[src/rtl/sr_dlt_pkg.sv]
// Shared types and constants for the serial delay line tester.
package sr_dlt_pkg;

  typedef enum logic [1:0] {
    IDLE  = 2'd0,
    FLUSH = 2'd1,
    PROBE = 2'd2,
    PRBS  = 2'd3
  } state_e;

  // PRBS7 polynomial x^7 + x^6 + 1: feedback taps on register bits 6 and 5.
  localparam int         PRBS_TAP_HI = 6;
  localparam int         PRBS_TAP_LO = 5;
  localparam logic [6:0] PRBS_SEED   = 7'h7F;

  // Next PRBS7 bit predicted from the last seven bits (bit 6 is the oldest).
  function automatic logic prbs7_fb(input logic [6:0] s);
    return s[PRBS_TAP_HI] ^ s[PRBS_TAP_LO];
  endfunction

endpackage

[src/rtl/sr_delay_line_tester_prbs7_checker.sv]
// Self-synchronising PRBS7 checker: the first seven received bits seed the
// sync register, every later bit is compared against the bit they predict.
module prbs7_checker
  import sr_dlt_pkg::*;
#(
  parameter int ERR_W = 16
) (
  input  logic             clk,
  input  logic             rst,
  input  logic             clear,
  input  logic             bit_valid,
  input  logic             rx_bit,
  output logic             locked,
  output logic [ERR_W-1:0] err_cnt
);

  logic [6:0]       sync_r;
  logic [2:0]       fill_r;
  logic             locked_r;
  logic [ERR_W-1:0] err_r;
  logic [6:0]       sync_next_s;

  // Saturating increment so a noisy line never wraps the error count.
  function automatic logic [ERR_W-1:0] sat_inc(input logic [ERR_W-1:0] v);
    return (v == {ERR_W{1'b1}}) ? v : v + ERR_W'(1);
  endfunction

  assign sync_next_s = {sync_r[5:0], rx_bit};
  assign locked      = locked_r;
  assign err_cnt     = err_r;

  // Shift received bits in, decide lock after the seventh, then count mispredictions.
  always_ff @(posedge clk) begin
    if (rst || clear) begin
      sync_r   <= 7'd0;
      fill_r   <= 3'd0;
      locked_r <= 1'b0;
      err_r    <= {ERR_W{1'b0}};
    end else if (bit_valid) begin
      sync_r <= sync_next_s;
      if (fill_r != 3'd7) begin
        fill_r <= fill_r + 3'd1;
        if (fill_r == 3'd6) begin
          // An all-zero seed can never resynchronise, so report it as fully broken.
          if (sync_next_s != 7'd0) begin
            locked_r <= 1'b1;
          end else begin
            err_r <= {ERR_W{1'b1}};
          end
        end
      end else if (rx_bit != prbs7_fb(sync_r)) begin
        err_r <= sat_inc(err_r);
      end
    end
  end

endmodule

[src/rtl/sr_delay_line_tester.sv]
// Drives the on-chip delay line: flushes it, measures latency with a single
// probe pulse, then streams PRBS7 and counts errors on the returning data.
module sr_delay_line_tester
  import sr_dlt_pkg::*;
#(
  parameter int LAT_W     = 10,
  parameter int ERR_W     = 16,
  parameter int N_BITS    = 256,
  parameter int FLUSH_CYC = 256
) (
  input  logic             clk,
  input  logic             rst,
  input  logic             start,
  output logic             sr_in,
  input  logic             sr_out_fb,
  output logic             busy,
  output logic             done,
  output logic             timeout,
  output logic             locked,
  output logic [LAT_W-1:0] latency,
  output logic [ERR_W-1:0] err_cnt
);

  localparam int               CNT_W   = $clog2(N_BITS + 1);
  localparam int               FL_W    = $clog2(FLUSH_CYC + 1);
  localparam logic [LAT_W-1:0] LAT_MAX = {LAT_W{1'b1}};
  localparam logic [CNT_W-1:0] N_TOT   = CNT_W'(N_BITS);
  localparam logic [CNT_W-1:0] N_LAST  = CNT_W'(N_BITS - 1);
  localparam logic [FL_W-1:0]  FL_LAST = FL_W'(FLUSH_CYC - 1);

  state_e           state_r,   state_s;
  logic             sr_in_r,   sr_in_s;
  logic             busy_r,    busy_s;
  logic             done_r,    done_s;
  logic             timeout_r, timeout_s;
  logic [LAT_W-1:0] latency_r, latency_s;
  logic [FL_W-1:0]  fl_cnt_r,  fl_cnt_s;
  logic [LAT_W-1:0] lat_cnt_r, lat_cnt_s;
  logic [6:0]       tx_lfsr_r, tx_lfsr_s;
  logic [CNT_W-1:0] tx_cnt_r,  tx_cnt_s;
  logic [LAT_W-1:0] rx_dly_r,  rx_dly_s;
  logic [CNT_W-1:0] rx_cnt_r,  rx_cnt_s;
  logic [LAT_W-1:0] k_s;
  logic             ck_clear_s;
  logic             ck_valid_s;

  assign sr_in   = sr_in_r;
  assign busy    = busy_r;
  assign done    = done_r;
  assign timeout = timeout_r;
  assign latency = latency_r;

  // Next-state and next-output logic for the run sequencer.
  always_comb begin
    state_s    = state_r;
    sr_in_s    = sr_in_r;
    busy_s     = busy_r;
    done_s     = done_r;
    timeout_s  = timeout_r;
    latency_s  = latency_r;
    fl_cnt_s   = fl_cnt_r;
    lat_cnt_s  = lat_cnt_r;
    tx_lfsr_s  = tx_lfsr_r;
    tx_cnt_s   = tx_cnt_r;
    rx_dly_s   = rx_dly_r;
    rx_cnt_s   = rx_cnt_r;
    ck_clear_s = 1'b0;
    ck_valid_s = 1'b0;
    k_s        = lat_cnt_r + LAT_W'(1);
    case (state_r)
      IDLE: begin
        if (start) begin
          state_s    = FLUSH;
          sr_in_s    = 1'b0;
          busy_s     = 1'b1;
          done_s     = 1'b0;
          timeout_s  = 1'b0;
          latency_s  = {LAT_W{1'b0}};
          fl_cnt_s   = {FL_W{1'b0}};
          lat_cnt_s  = {LAT_W{1'b0}};
          tx_lfsr_s  = PRBS_SEED;
          tx_cnt_s   = {CNT_W{1'b0}};
          rx_dly_s   = {LAT_W{1'b0}};
          rx_cnt_s   = {CNT_W{1'b0}};
          ck_clear_s = 1'b1;
        end else begin
          state_s = IDLE;
        end
      end
      FLUSH: begin
        sr_in_s = 1'b0;
        if (fl_cnt_r == FL_LAST) begin
          sr_in_s   = 1'b1;
          lat_cnt_s = {LAT_W{1'b0}};
          state_s   = PROBE;
        end else begin
          fl_cnt_s = fl_cnt_r + FL_W'(1);
        end
      end
      PROBE: begin
        sr_in_s = 1'b0;
        if (sr_out_fb) begin
          // Hit: TX bit 0 goes out on this same edge; RX starts k edges later.
          latency_s = k_s;
          rx_dly_s  = lat_cnt_r;
          sr_in_s   = tx_lfsr_r[6];
          tx_lfsr_s = {tx_lfsr_r[5:0], prbs7_fb(tx_lfsr_r)};
          tx_cnt_s  = CNT_W'(1);
          state_s   = PRBS;
        end else if (k_s == LAT_MAX) begin
          latency_s = LAT_MAX;
          timeout_s = 1'b1;
          done_s    = 1'b1;
          busy_s    = 1'b0;
          state_s   = IDLE;
        end else begin
          lat_cnt_s = k_s;
        end
      end
      PRBS: begin
        if (tx_cnt_r != N_TOT) begin
          sr_in_s   = tx_lfsr_r[6];
          tx_lfsr_s = {tx_lfsr_r[5:0], prbs7_fb(tx_lfsr_r)};
          tx_cnt_s  = tx_cnt_r + CNT_W'(1);
        end else begin
          sr_in_s = 1'b0;
        end
        if (rx_dly_r != {LAT_W{1'b0}}) begin
          rx_dly_s = rx_dly_r - LAT_W'(1);
        end else begin
          ck_valid_s = 1'b1;
          if (rx_cnt_r == N_LAST) begin
            done_s  = 1'b1;
            busy_s  = 1'b0;
            sr_in_s = 1'b0;
            state_s = IDLE;
          end else begin
            rx_cnt_s = rx_cnt_r + CNT_W'(1);
          end
        end
      end
      default: begin
        state_s = IDLE;
        sr_in_s = 1'b0;
        busy_s  = 1'b0;
      end
    endcase
  end

  // State and output registers; reset returns everything to idle with outputs low.
  always_ff @(posedge clk) begin
    if (rst) begin
      state_r   <= IDLE;
      sr_in_r   <= 1'b0;
      busy_r    <= 1'b0;
      done_r    <= 1'b0;
      timeout_r <= 1'b0;
      latency_r <= {LAT_W{1'b0}};
      fl_cnt_r  <= {FL_W{1'b0}};
      lat_cnt_r <= {LAT_W{1'b0}};
      tx_lfsr_r <= PRBS_SEED;
      tx_cnt_r  <= {CNT_W{1'b0}};
      rx_dly_r  <= {LAT_W{1'b0}};
      rx_cnt_r  <= {CNT_W{1'b0}};
    end else begin
      state_r   <= state_s;
      sr_in_r   <= sr_in_s;
      busy_r    <= busy_s;
      done_r    <= done_s;
      timeout_r <= timeout_s;
      latency_r <= latency_s;
      fl_cnt_r  <= fl_cnt_s;
      lat_cnt_r <= lat_cnt_s;
      tx_lfsr_r <= tx_lfsr_s;
      tx_cnt_r  <= tx_cnt_s;
      rx_dly_r  <= rx_dly_s;
      rx_cnt_r  <= rx_cnt_s;
    end
  end

  prbs7_checker #(.ERR_W(ERR_W)) u_checker (
    .clk       (clk),
    .rst       (rst),
    .clear     (ck_clear_s),
    .bit_valid (ck_valid_s),
    .rx_bit    (sr_out_fb),
    .locked    (locked),
    .err_cnt   (err_cnt)
  );

endmodule
[config.mk]
export PLATFORM = ihp-sg13g2
export DESIGN_NAME = sr_delay_line_tester
export DESIGN_NICKNAME = d
export VERILOG_FILES = /design/src/rtl/sr_dlt_pkg.sv /design/src/rtl/sr_delay_line_tester_prbs7_checker.sv /design/src/rtl/sr_delay_line_tester.sv
export SDC_FILE = /design/constraint.sdc
export NUM_CORES = 1
export LEC_CHECK = 0
export ABC_AREA = 0
export BUFFER_PORTS_ARGS = -buffer_cell sg13g2_buf_4
export CAP_MARGIN = 0
export CORE_ASPECT_RATIO = 0.7
export CORE_MARGIN = 20
export CORE_UTILIZATION = 37
export DETAILED_ROUTE_END_ITERATION = 8
export SYNTH_ARGS = -nofsm -noshare
export SYNTH_HDL_FRONTEND = slang
export SYNTH_SLANG_ARGS = --single-unit
[constraint.sdc]
create_clock -name clk -period 1.85 [get_ports clk]
set_input_delay 0 -clock clk [delete_from_list [all_inputs] [get_ports clk]]
set_output_delay 0 -clock clk [all_outputs]
set_load 0.02 [all_outputs]
# Word level (Yosys, flattened, before mapping)
# Index checks and enable logic that the tools add are counted.
# Widths: inputs -> output; s select.
# totals
regBits	97
output_inout_bits	31
word_cells	133
input_bits	4
# op_classes
muxes	59
eq_ne	27
n_addsub	7
reduce_logical	22
bitwise	2
# op_table
op	count
$mux 10	8
$mux 16	5
$pmux 10 s3	2
$mux 9	6
$pmux 9 s2	2
$ne 2x2->1 const B	14
$add 9x1->9 const B	3
$pmux 9 s3	1
$reduce_and 4->1	6
$mux 7	3
$pmux 7 s3	1
$mux 1	20
$pmux 10 s2	1
$eq 9x8->1 const B	2
$add 16x1->16 const B	1
$eq 16x16->1 const B	1
$add 10x1->10 const B	1
$eq 10x10->1 const B	1
$mux 2	5
$reduce_and 5->1	2
$reduce_bool 10->1	1
$sub 10x1->10 const B	1
$ne 9x9->1 const B	1
$pmux 2 s4	1
other kinds (19)	28

# Depth between registers and ports, before layout
# Gate-level depths: netlist of the first run.
# depth
ltp_word	5
depth_mapped	9
mapped_depth_nobuf	6

# Cells and area by module
# A second synthesis of the first run with hierarchy kept.
# hier_totals
hier_cells	678
area_unflattened_um2	10289.2
# modules_own_cells
module	area_each_um2	seq_area_each_um2	instances	cells_per_inst
sr_delay_line_tester	7533.1	3429.2	1	499
prbs7_checker	2756.1	1322.7	1	179

# Worst setup path after synthesis of the first run
# No wires, ideal clock.
# synth_path
path_type	register to register
start	register u_checker.err_r[2], in the netlist u_checker.err_cnt[2]
end	register u_checker.err_r[1], in the netlist u_checker.err_cnt[1]
setup_time_ps	135
t_required_ps	1715
slack_ps	474
path_stages_with_launch	9
path_buffers	2
period_less_slack_ps	1376
arrival_ps	1241
path_cell_list	dfrbpq_1 nand4_1 or3_1 buf_1 or3_1 a21o_1 buf_1 nand3_1 a221oi_1
# synth_via
elab_chain_len	3
# synth_lines
element	line	text
from (decl)	sr_delay_line_tester_prbs7_checker.sv:20	logic [ERR_W-1:0] err_r;
from (signal assigned)	sr_delay_line_tester_prbs7_checker.sv:38	err_r <= {ERR_W{1'b0}};
from (signal assigned)	sr_delay_line_tester_prbs7_checker.sv:48	err_r <= {ERR_W{1'b1}};
from (signal assigned)	sr_delay_line_tester_prbs7_checker.sv:52	err_r <= sat_inc(err_r);
$eq 16x16->1	sr_delay_line_tester_prbs7_checker.sv:25	return (v == {ERR_W{1'b1}}) ? v : v + ERR_W'(1);
$ne 2x1->1 (no line)	--	
$reduce_and 5->1 (no line)	--	
# Every way passes these cells.
# A chain may end at the register's enable or synchronous reset.

# Final worst setup path of the first run
# layout_path
start	register state_r[0]
end	register lat_cnt_r[2]
# layout_via
elab_chain_len	3
elab_cells_between_ends	10
cone_classes	eq/ne: 6; mux: 1; reduce/logical: 3
# layout_lines
element	line	text
from (decl)	sr_delay_line_tester.sv:31	state_e state_r, state_s;
from (signal assigned)	sr_delay_line_tester.sv:166	state_r <= state_s;
$eq 2x2->1 (tied with other cells)	sr_delay_line_tester.sv:70	case (state_r)
$ne 2x2->1 (no line) or $reduce_bool 3->1 (tied branches)	--	
$reduce_and 5->1 (no line)	--	
to (signal assigned)	sr_delay_line_tester.sv:160	lat_cnt_r <= {LAT_W{1'b0}};
to (signal assigned)	sr_delay_line_tester.sv:173	lat_cnt_r <= lat_cnt_s;
to (decl)	sr_delay_line_tester.sv:38	logic [LAT_W-1:0] lat_cnt_r, lat_cnt_s;
# Parallel ways exist; a longest one is shown, timed or not.

==> results by group, run 1 <==
Outcome
  • Status: finished with violations
  • Violated checks: fanout limit

STA
  • Final period utilization: 87.08%
  • RSZ-0062 raised after global routing: false
  • Slew HR: 75.77%
  • Final setup skew: 0.009595 ns
  • Measured slew at the worst slew-check pin: 0.6076 ns
  • Final Slew Violations: 0
  • Min cycle time layout: 1.611 ns
  • Max Freq: 620.7 MHz
  • Count of final setup violators: 0
  • Setup TNS: 0 ns
  • Final Hold Fails: 0
  • Max-fanout violation count: 1

Placed design
  • Port Buffers: 34
  • Dpl cells: 788
  • Placed Area: 11110 sq um
  • Post-DP HPWL: 15260 microns
  • Gp weighted congestion: 0.4824

Power
  • Register share of total power: 56.7%
  • PnR Total Power: 4.996 mW
  • P_leak: 925.8 nW
  • Sw frac: 15.94%
  • Max VDD drop: 10540 uV
  • Clock Power Share: 39.7%
  • Power per Cell Area: 416.6 nW/um^2
  • Internal power: 4.199 mW
  • Logic pwr share: 3.6%
  • Switch Pwr: 0.7962 mW

Clock network
  • Clock transition at path regs: 0.03 ns
  • H-tree depth: 4
  • Num CTS Buffers: 17
  • Postcts setup bufs: 0
  • Post_cts resized: 0
  • CTS tree: done
  • Clk root buf: buf_8
  • Longest Clk Path Bufs: 2
  • Clk sinks: 97
  • Skew-Pair Late Insertion Delay: 0.30 ns

Drt
  • Via count: 4909
  • Avg WL per Cell: 23.98 microns
  • Drt pass-1 iters: 4
  • Antenna-violating nets left: 0
  • Drt via density: 5.965
  • DRC viols: 0
  • Final WL: 19740 microns
  • Initial DRC Count: 249

Critical path
  • Crit path launch type: register
  • CP required: 2.03 ns
  • CP Cell Sequence: buf_1 > buf_1 > or2_1 > nand2_1 > a221oi_1 > o21ai_1 > a22oi_1 > nor2_1
  • WS Path Type: reg -> reg
  • Largest stage delay on the critical path: 0.38 ns
  • Crit Path Max Fanout: 8
  • Critical-path top delay cell: a221oi_1
  • Crit end category: register
  • CP most frequent cell: buf_1
  • Crit path DAT: 1.79 ns

Floorplan
  • N_taps: 0
  • Core Area: 25850 sq um
  • Die area: 41800 sq um
  • Die W: 236.0 microns
  • Die H: 177.2 microns
  • Boundary pin count: 35
  • Row Count: 35
  • Initial Util: 38.48%

Global routing
  • Pin count of the biggest net entering global routing: 17
  • First-pass GRT wire length: 32030 microns
  • GRT Util Overall: 6.473%
  • Initial antenna violation count: 0
  • Vias in the first global route: 5135
  • Total gr overflow: 0

Synth
  • Primary FF master, synth: dfrbpq_1
  • Top post-synthesis cells by area: dfrbpq_1, a21oi_1, nor2_1, o21ai_1, nand2_1
  • Post-synth top area cell: dfrbpq_1
  • Number of warnings issued by yosys: 1
  • Synth top area share: 47.79%
  • Synth Instances: 657
  • Syn Std Cell Area: 9945 sq um
  • Distinct cells, synth: 34
  • Syn avg cell area: 15.14 sq um
  • Yosys reg bits: 97
  • Sequential area share after synthesis: 47.79%

Final layout
  • Cell area after layout: 11990 sq um
  • Fin cells: 823
  • Nets: 814
  • Layout area overhead: 20.60%
  • Ratio of cells with drive above 1 in the final layout: 8.141%
  • N_diodes: 0

Run
  • Max-cap viol count: 0

Min path
  • Worst min path class: in -> reg
-- synthesized netlist by cell type (2+ instances only) --
library cell,n
nor2b_2,2
a21oi_1,78
nor3_1,18
xor2_1,4
xnor2_1,10
o21ai_1,62
nand2_1,72
nand2b_1,11
and2_1,15
inv_1,20
or3_1,4
mux2_1,8
nand4_1,11
nor2b_1,7
nor2_1,80
a221oi_1,9
dfrbpq_1,97
nor4_2,2
or2_1,2
a22oi_1,15
buf_1,41
and3_1,12
and4_1,10
nand3_1,21
a21o_1,11
a21oi_2,5
nand3b_1,14
nor4_1,3
buf_2,8
-- area by class of cell --
| cell class | count | area [sq um] |
|---|---|---|
| clock buffer | 17 | 749.3 |
| clock inverter | 15 | 81.65 |
| fill | 1537 | 13850 |
| inverter | 21 | 119.8 |
| multi-input combinational | 487 | 4658 |
| sequential | 97 | 4752 |
| tie | 97 | 704.0 |
| timing repair buffer | 89 | 929.0 |
-- repair_timing --
| item | in CTS | in global routing |
|---|---|---|
| hold buffers | 3 | 0 |
| setup endpoints to repair | 0 | 0 |
| hold endpoints to repair | 8 | 0 |
-- power by group through the flow --
| stage | clock [mW] | sequential (mW) | combinational [mW] |
|---|---|---|---|
| 4_1_cts | 2.04 | 2.83 | 0.175 |
| 2_1_floorplan | 0 | 2.86 | 0.120 |
| 6_report | 1.99 | 2.83 | 0.178 |
| 3_3_place_gp | 0 | 2.86 | 0.168 |
| 5_1_grt | 2.12 | 2.83 | 0.199 |
| 3_5_place_dp | 0 | 2.86 | 0.170 |
-- metal layers --
layer	up-vias	wire length, microns	global-route usage [%]	share of wire, %
Metal5	-	7	0	0.035
Metal3	81	9450	11.46	48
Metal4	2	301	0	1.5
Metal1	2578	-	-	-
Metal2	2248	9977	14.75	51
-- state kept, by name, indices dropped and copies added (netlist names), 2 cells and up --
register and count:
latency 10, tx_lfsr_r 7, u_checker.err_cnt 16, rx_dly_r 10, lat_cnt_r 10, rx_cnt_r 9
fl_cnt_r 9, u_checker.fill_r 3, u_checker.sync_r 7, state_r 2, tx_cnt_r 9
-- per-stage QoR --
stage          util [%]  setup WS [ns]  hold WS, ns
2_1_floorplan         -         0.4737       0.1244
3_3_place_gp      43.00         0.2935       0.1599
3_5_place_dp      43.00         0.2811       0.1613
4_1_cts           46.40         0.2800       0.2059
5_1_grt           46.40         0.1205       0.2044
6_report          46.40         0.2390       0.2244
-- placed cells by master, fill, tap and decap left out, types with 3 or more instances in the layout --
| cell type | n |
|---|---|
| a21o_1 | 11 |
| a21oi_1 | 78 |
| a21oi_2 | 5 |
| a221oi_1 | 9 |
| a22oi_1 | 15 |
| and2_1 | 15 |
| and3_1 | 12 |
| and4_1 | 10 |
| buf_1 | 47 |
| buf_16 | 16 |
| buf_2 | 5 |
| buf_4 | 34 |
| dfrbpq_1 | 97 |
| dlygate4sd3_1 | 3 |
| inv_1 | 35 |
| mux2_1 | 8 |
| nand2_1 | 72 |
| nand2b_1 | 11 |
| nand3_1 | 21 |
| nand3b_1 | 14 |
| nand4_1 | 11 |
| nor2_1 | 80 |
| nor2b_1 | 7 |
| nor3_1 | 18 |
| nor4_1 | 3 |
| o21ai_1 | 62 |
| or3_1 | 4 |
| tiehi | 97 |
| xnor2_1 | 10 |
| xor2_1 | 4 |
-- cells by family after synthesis --
family | count (synthesis) | share of synthesized area, %
compound gates | 180 | 17.86
other cells | 1 | 0.07298
xor+xnor | 14 | 2.044
simple gates | 285 | 25.47
buf+inv | 72 | 5.310
flops | 97 | 47.79
mux | 8 | 1.460
-- critical path, delay by kind of cell (launching register included) --
family / cells / cell delay (ns)
simple gates: 3 / 0.27
compound gates: 3 / 0.66
buf+inv: 2 / 0.34
flops: 1 / 0.22
-- path summary, 6_finish.rpt --
path | start | to | slack [ns] | cells after the start
max | state_r[0] | lat_cnt_r[2] | 0.24 | 8
min | rst | tx_cnt_r[5] | 0.22 | 3
max reg2reg | state_r[0] | lat_cnt_r[2] | 0.24 | 8
min reg2reg | rx_cnt_r[8] | rx_cnt_r[8] | 0.28 | 2
Power figures use the tool's default switching activity.
==> run 2: changes to the inputs <==
--- a/config.mk
+++ b/config.mk
@@ -9,5 +9,4 @@
 export BUFFER_PORTS_ARGS = -buffer_cell sg13g2_buf_4
 export CAP_MARGIN = 0
-export CORE_ASPECT_RATIO = 0.7
 export CORE_MARGIN = 20
 export CORE_UTILIZATION = 37
==> constraint.sdc (replaced) <==
create_clock -name clk -period 1.85 [get_ports clk]
set_input_delay 0.185 -clock clk [delete_from_list [all_inputs] [get_ports clk]]
set_output_delay 0.185 -clock clk [all_outputs]
set_load 0.02 [all_outputs]
==> run 2 against run 1 <==
Against the previous run:
- count of clock-buffer cells in the layout did not move
- via count is 0.53% lower
- critical path type unchanged
- routed wire length fell by 8.9%
- sequential share of layout area grew 0.20 points
- final cell count decreased by 0.49%
- power is 0.49% lower
- setup slack gained 0.0076 ns
- the run still ends with fanout limit unresolved
- utilization shrank 0.49 points
==> results by group, run 2 (synthesized netlist as in run 1, its figures left out) <==
Critical path
  • CP most frequent cell: buf_1 (unchanged)
  • Crit path launch type: register (unchanged)
  • CP Cell Sequence: nor4_2 > buf_1 > nand4_1 > buf_1 > buf_1 > or3_1 > a21oi_1 (was buf_1 > buf_1 > or2_1 > nand2_1 > a221oi_1 > o21ai_1 > a22oi_1 > nor2_1)
  • Crit Path Max Fanout: 8 (unchanged)
  • Largest stage delay on the critical path: 0.27 ns (was 0.38 ns)
  • Critical Path Start: rx_dly_r[0] (was state_r[0])
  • Critical path's top delay family: simple AND/OR/NAND/NOR gates (was compound AO/OA/AOI/OAI gates)
  • Critical-path top delay cell: nor4_2 (was a221oi_1)
  • CP Buf/Inv Count: 3 (was 2)
  • Crit path DAT: 1.78 ns (was 1.79 ns)
  • WS Path Type: reg -> reg (unchanged)
  • Crit end category: register (unchanged)
  • Reg-to-reg startpoint: rx_dly_r[0] (was state_r[0])
  • CP required: 2.02 ns (was 2.03 ns)

Run
  • Max-cap viol count: 0 (unchanged)

Power
  • P_leak: 928.7 nW (was 925.8 nW)
  • Switch Pwr: 0.7754 mW (was 0.7962 mW)
  • Power per Cell Area: 416.7 nW/um^2 (was 416.6 nW/um^2)
  • Logic pwr share: 3.4% (was 3.6%)
  • Sw frac: 15.60% (was 15.94%)
  • Clock Power Share: 39.6% (was 39.7%)
  • Register share of total power: 57.0% (was 56.7%)
  • Max VDD drop: 10820 uV (was 10540 uV)
  • Internal power: 4.195 mW (was 4.199 mW)

Clock network
  • CTS tree: done (unchanged)
  • Longest Clk Path Bufs: 2 (unchanged)
  • Clk root buf: buf_8 (unchanged)
  • Postcts setup bufs: 0 (unchanged)
  • Clock transition at path regs: 0.03 ns (about the same)
  • Clk sinks: 97 (unchanged)
  • Skew-Pair Late Insertion Delay: 0.31 ns (was 0.30 ns)
  • H-tree depth: 4 (unchanged)
  • Hold buffer count at cts: 0 (was 3)
  • Post_cts resized: 0 (unchanged)
  • Num CTS Buffers: 17 (unchanged)

Global routing
  • Pin count of the biggest net entering global routing: 17 (unchanged)
  • GRT Util Overall: 5.988% (was 6.473%)
  • Vias in the first global route: 4879 (was 5135)
  • First-pass GRT wire length: 29250 microns (was 32030 microns)
  • Total gr overflow: 0 (unchanged)
  • Initial antenna violation count: 0 (unchanged)

Final layout
  • Most frequent cells in the layout: dfrbpq_1, tiehi, nor2_1 (unchanged)
  • Layout area overhead: 19.98% (was 20.60%)
  • Util after Layout: 45.92% (was 46.40%)
  • Nets: 810 (was 814)
  • Max FFs per register: 16 (unchanged)
  • Ratio of cells with drive above 1 in the final layout: 7.814% (was 8.141%)
  • N_diodes: 0 (unchanged)
  • FILL cells: 1602 (was 1537)
  • Fin cells: 819 (was 823)

STA
  • Setup TNS: 0 ns (unchanged)
  • Final Slew Violations: 0 (unchanged)
  • Slew HR: 83.76% (was 75.77%)
  • Max-fanout violation count: 1 (unchanged)
  • Max Freq: 623.7 MHz (was 620.7 MHz)
  • Count of final setup violators: 0 (unchanged)
  • Measured slew at the worst slew-check pin: 0.4071 ns (was 0.6076 ns)
  • Final period utilization: 86.67% (was 87.08%)
  • Final Hold Fails: 0 (unchanged)
  • Final setup skew: 0.009740 ns (was 0.009595 ns)
  • Min cycle time layout: 1.603 ns (was 1.611 ns)
  • RSZ-0062 raised after global routing: false (unchanged)

Outcome
  • Violated checks: fanout limit (unchanged)
  • Status: finished with violations (unchanged)

Floorplan
  • Initial Util: 38.27% (was 38.48%)
  • Row Count: 42 (was 35)
  • Die H: 203.9 microns (was 177.2 microns)
  • Die W: 203.9 microns (was 236.0 microns)
  • Die area: 41590 sq um (was 41800 sq um)
  • N_taps: 0 (unchanged)
  • Boundary pin count: 35 (unchanged)
  • Core Area: 25990 sq um (was 25850 sq um)

Placed design
  • Port Buffers: 34 (unchanged)
  • Dpl cells: 787 (was 788)
  • Post-DP HPWL: 13840 microns (was 15260 microns)
  • Gp weighted congestion: 0.4821 (was 0.4824)

Drt
  • Antenna-violating nets left: 0 (unchanged)
  • Drt via density: 5.962 (was 5.965)
  • DR WL Metal4: 498 microns (was 301 microns)
  • Via count: 4883 (was 4909)
  • WL Metal2: 9368 microns (was 9977 microns)
  • Final WL: 17980 microns (was 19740 microns)
  • Max Used Layer: Metal4 (was Metal5)
  • DRC viols: 0 (unchanged)
  • Avg WL per Cell: 21.96 microns (was 23.98 microns)
  • Detail Route Metal3 WL: 8116 microns (was 9450 microns)
  • Drt pass-1 iters: 4 (unchanged)
  • Initial DRC Count: 251 (was 249)

Min path
  • Hold_sp: rst (unchanged)
  • Worst min path class: in -> reg (unchanged)
==> run 2: changes by cell type in the layout (fill, tap and decap cells not counted) <==
cell and change:
buf_1 +2, buf_2 -3, dlygate4sd3_1 -3
==> run 2: final cells by class <==
type                       count  area [sq um]  share of cell area (%)
clock buffer                  17         749.3                   6.280
clock inverter                15         81.65                  0.6843
inverter                      21         119.8                   1.004
multi-input combinational    487          4658                   39.04
sequential                    97          4752                   39.83
tie                           97         704.0                   5.900
timing repair buffer          85         867.3                   7.269
==> run 2: path summary, 6_finish.rpt <==
check / end / slack (ns) / depth (start not counted)
worst min-delay path: tx_cnt_r[3] / 0.11 / 4
worst min register to register: rx_cnt_r[8] / 0.29 / 2
worst max register to register: rx_cnt_r[7] / 0.25 / 7
worst max-delay path: rx_cnt_r[7] / 0.25 / 7
==> run 2: metal layers <==
metal | up-vias | GRT usage, %
Metal1 | 2575 | -
Metal2 | 2205 | 14.59
Metal3 | 103 | 9.830
Metal4 | 0 | 0.05294
Metal5 | - | 0
==> run 2: worst register-to-register path, stage delays in order (launching register included) <==
cell,delay [ns]
dfrbpq_1,0.21
nor4_2,0.27
buf_1,0.16
nand4_1,0.23
buf_1,0.20
buf_1,0.18
or3_1,0.16
a21oi_1,0.06
==> run 2: through the flow <==
| step | cell area (sq um) | hold slack, ns | total power [mW] | setup WS, ns |
|---|---|---|---|---|
| floorplan | 10640 | 0.2550 | 2.977 | 0.4737 |
| CTS | 11930 | 0.09846 | 5.017 | 0.2038 |
| detailed placement | 11100 | 0.2794 | 3.027 | 0.2474 |
| global route | 11930 | 0.1041 | 5.129 | 0.09120 |
| finish | 11930 | 0.1059 | 4.972 | 0.2466 |
| global placement | 11100 | 0.2758 | 3.029 | 0.3168 |
==> run 2: power by group through the flow <==
stage / Sequential (mW) / Combinational [mW] / Clock, mW
6_report: 2.83 / 0.171 / 1.97
5_1_grt: 2.83 / 0.193 / 2.11
4_1_cts: 2.83 / 0.170 / 2.02
3_5_place_dp: 2.86 / 0.169 / 0
3_3_place_gp: 2.86 / 0.171 / 0
2_1_floorplan: 2.86 / 0.120 / 0
==> run 3: changes to the inputs <==
RECOVER_POWER = 100   (was not set)
==> run 3 against run 2 <==
Against the previous run:
- the run still ends with fanout limit unresolved
- global-route usage did not move
- routed wire length barely moved
- fmax fell by 1.2%
- worst hold slack barely moved
- register-to-register slack got worse by 0.02 ns
- critical path depth did not move
- largest cell class unchanged
- largest power group unchanged
- highest routed layer unchanged
==> results by group, run 3 (synthesized netlist as in run 1, its figures left out) <==
Outcome
  • Status: finished with violations (unchanged)
  • Violated checks: fanout limit (unchanged)

Critical path
  • Crit Path Max Fanout: 8 (unchanged)
  • Reg2Reg Depth: 7 (unchanged)
  • WS Path Type: reg -> reg (unchanged)
  • Crit end category: register (unchanged)
  • CP required: 2.02 ns (about the same)
  • Critical path endpoint: rx_cnt_r[7] (unchanged)
  • R2R Setup Slk: 0.23 ns (was 0.25 ns)
  • Reg2reg end: rx_cnt_r[7] (unchanged)
  • Crit path DAT: 1.79 ns (was 1.78 ns)
  • Critical Path Start: rx_dly_r[0] (unchanged)
  • Crit path launch type: register (unchanged)
  • Reg-to-reg startpoint: rx_dly_r[0] (unchanged)

Floorplan
  • Die H: 203.9 microns (unchanged)
  • Initial Util: 38.27% (unchanged)
  • Core Area: 25990 sq um (unchanged)
  • Boundary pin count: 35 (unchanged)
  • Die W: 203.9 microns (unchanged)
  • Die area: 41590 sq um (unchanged)
  • N_taps: 0 (unchanged)
  • Row Count: 42 (unchanged)

Placed design
  • Gp weighted congestion: 0.4821 (unchanged)
  • Port Buffers: 34 (unchanged)
  • Placed Area: 11100 sq um (unchanged)
  • Post-DP HPWL: 13840 microns (unchanged)

Clock network
  • Clk sinks: 97 (unchanged)
  • Post_cts resized: 0 (unchanged)
  • Postcts setup bufs: 0 (unchanged)
  • Num CTS Buffers: 17 (unchanged)
  • H-tree depth: 4 (unchanged)
  • CTS tree: done (unchanged)
  • Clock transition at path regs: 0.03 ns (about the same)
  • Skew-Pair Late Insertion Delay: 0.31 ns (about the same)
  • Hold buffer count at cts: 0 (unchanged)
  • Clk root buf: buf_8 (unchanged)
  • Longest Clk Path Bufs: 2 (unchanged)

Power
  • Power per Cell Area: 424.8 nW/um^2 (was 416.7 nW/um^2)
  • PnR Total Power: 4.971 mW (was 4.972 mW)
  • P_leak: 933.3 nW (was 928.7 nW)
  • Max VDD drop: 10920 uV (was 10820 uV)

STA
  • Final Slew Violations: 0 (unchanged)
  • Max-fanout violation count: 1 (unchanged)
  • Slew HR: 83.58% (was 83.76%)
  • Final setup skew: 0.009517 ns (was 0.009740 ns)
  • Min cycle time layout: 1.623 ns (was 1.603 ns)
  • Final Hold Fails: 0 (unchanged)
  • Count of final setup violators: 0 (unchanged)
  • RSZ-0062 raised after global routing: false (unchanged)
  • Measured slew at the worst slew-check pin: 0.4118 ns (was 0.4071 ns)
  • Max Freq: 616.2 MHz (was 623.7 MHz)
  • Final period utilization: 87.72% (was 86.67%)
  • Setup TNS: 0 ns (unchanged)

Final layout
  • Cell area after layout: 11700 sq um (was 11930 sq um)
  • Most frequent cells in the layout: dfrbpq_1, tiehi, nor2_1, buf_1, a21oi_1 (was dfrbpq_1, tiehi, nor2_1)
  • Ratio of cells with drive above 1 in the final layout: 3.785% (was 7.814%)
  • N_diodes: 0 (unchanged)
  • Max FFs per register: 16 (unchanged)
  • Nets: 810 (unchanged)
  • Layout area overhead: 17.66% (was 19.98%)

Global routing
  • Vias in the first global route: 4879 (unchanged)
  • First-pass GRT wire length: 29250 microns (unchanged)
  • Initial antenna violation count: 0 (unchanged)
  • Total gr overflow: 0 (unchanged)
  • GRT Util Overall: 5.988% (unchanged)
  • Pin count of the biggest net entering global routing: 17 (unchanged)

Run
  • Max-cap viol count: 0 (unchanged)

Min path
  • Worst min path class: in -> reg (unchanged)

Drt
  • Drt pass-1 iters: 4 (unchanged)
  • DRC viols: 0 (unchanged)
  • Final WL: 17990 microns (was 17980 microns)
  • Drt via density: 5.943 (was 5.962)
  • Initial DRC Count: 235 (was 251)
  • Antenna-violating nets left: 0 (unchanged)
  • Via count: 4867 (was 4883)
  • Avg WL per Cell: 21.97 microns (was 21.96 microns)
==> run 3: through the flow <==
stage / utilization, % / std cells / hold WS (ns) / setup slack [ns]
3_5_place_dp: 42.72 / 787 / 0.2794 / 0.2474
3_3_place_gp: 42.72 / 787 / 0.2758 / 0.3168
6_report: 45.03 / 819 / 0.1056 / 0.2271
4_1_cts: 45.92 / 819 / 0.09846 / 0.2038
2_1_floorplan: - / 753 / 0.2550 / 0.4737
5_1_grt: 45.03 / 819 / 0.1041 / 0.09120
==> run 3: metal layers <==
layer / wire (microns) / track usage [%] / vias to the layer above
Metal5: 0 / 0 / -
Metal1: - / - / 2572
Metal4: 415 / 0.05294 / 0
Metal2: 9388 / 14.59 / 2208
Metal3: 8189 / 9.830 / 87
==> run 3: how the worst min path moves through the flow <==
stage	startpoint	to	slack [ns]	cells after the start
2_1_floorplan	rx_cnt_r[8]	rx_cnt_r[8]	0.25	2
3_3_place_gp	rx_cnt_r[8]	rx_cnt_r[8]	0.28	2
3_5_place_dp	rx_cnt_r[8]	rx_cnt_r[8]	0.28	2
4_1_cts	rst	tx_cnt_r[3]	0.1	4
5_1_grt	rst	tx_cnt_r[3]	0.10	4
6_report	rst	tx_cnt_r[3]	0.11	4
==> run 3: where the power goes <==
part | switching [mW] | total (mW) | internal (mW)
Clock | 0.650 | 1.97 | 1.32
Combinational | 0.121 | 0.168 | 0.0471
Sequential | 0.00600 | 2.83 | 2.83
==> run 3: layout make-up <==
cell class / count / area [sq um]
clock buffers: 17 / 749.3
clock inverters: 15 / 81.65
repair buffers: 85 / 640.5
inverters: 21 / 119.8
multi-input cells: 487 / 4654
tie cells: 97 / 704.0
flip-flops and latches: 97 / 4752
fillers: 1626 / 14280
==> run 3: critical path, stage by stage (launching register included) <==
cell and delay [ns]:
dfrbpq_1 0.21, nor4_2 0.28, buf_1 0.17, nand4_1 0.23
buf_1 0.20, buf_1 0.18, or3_1 0.16, a21oi_1 0.06
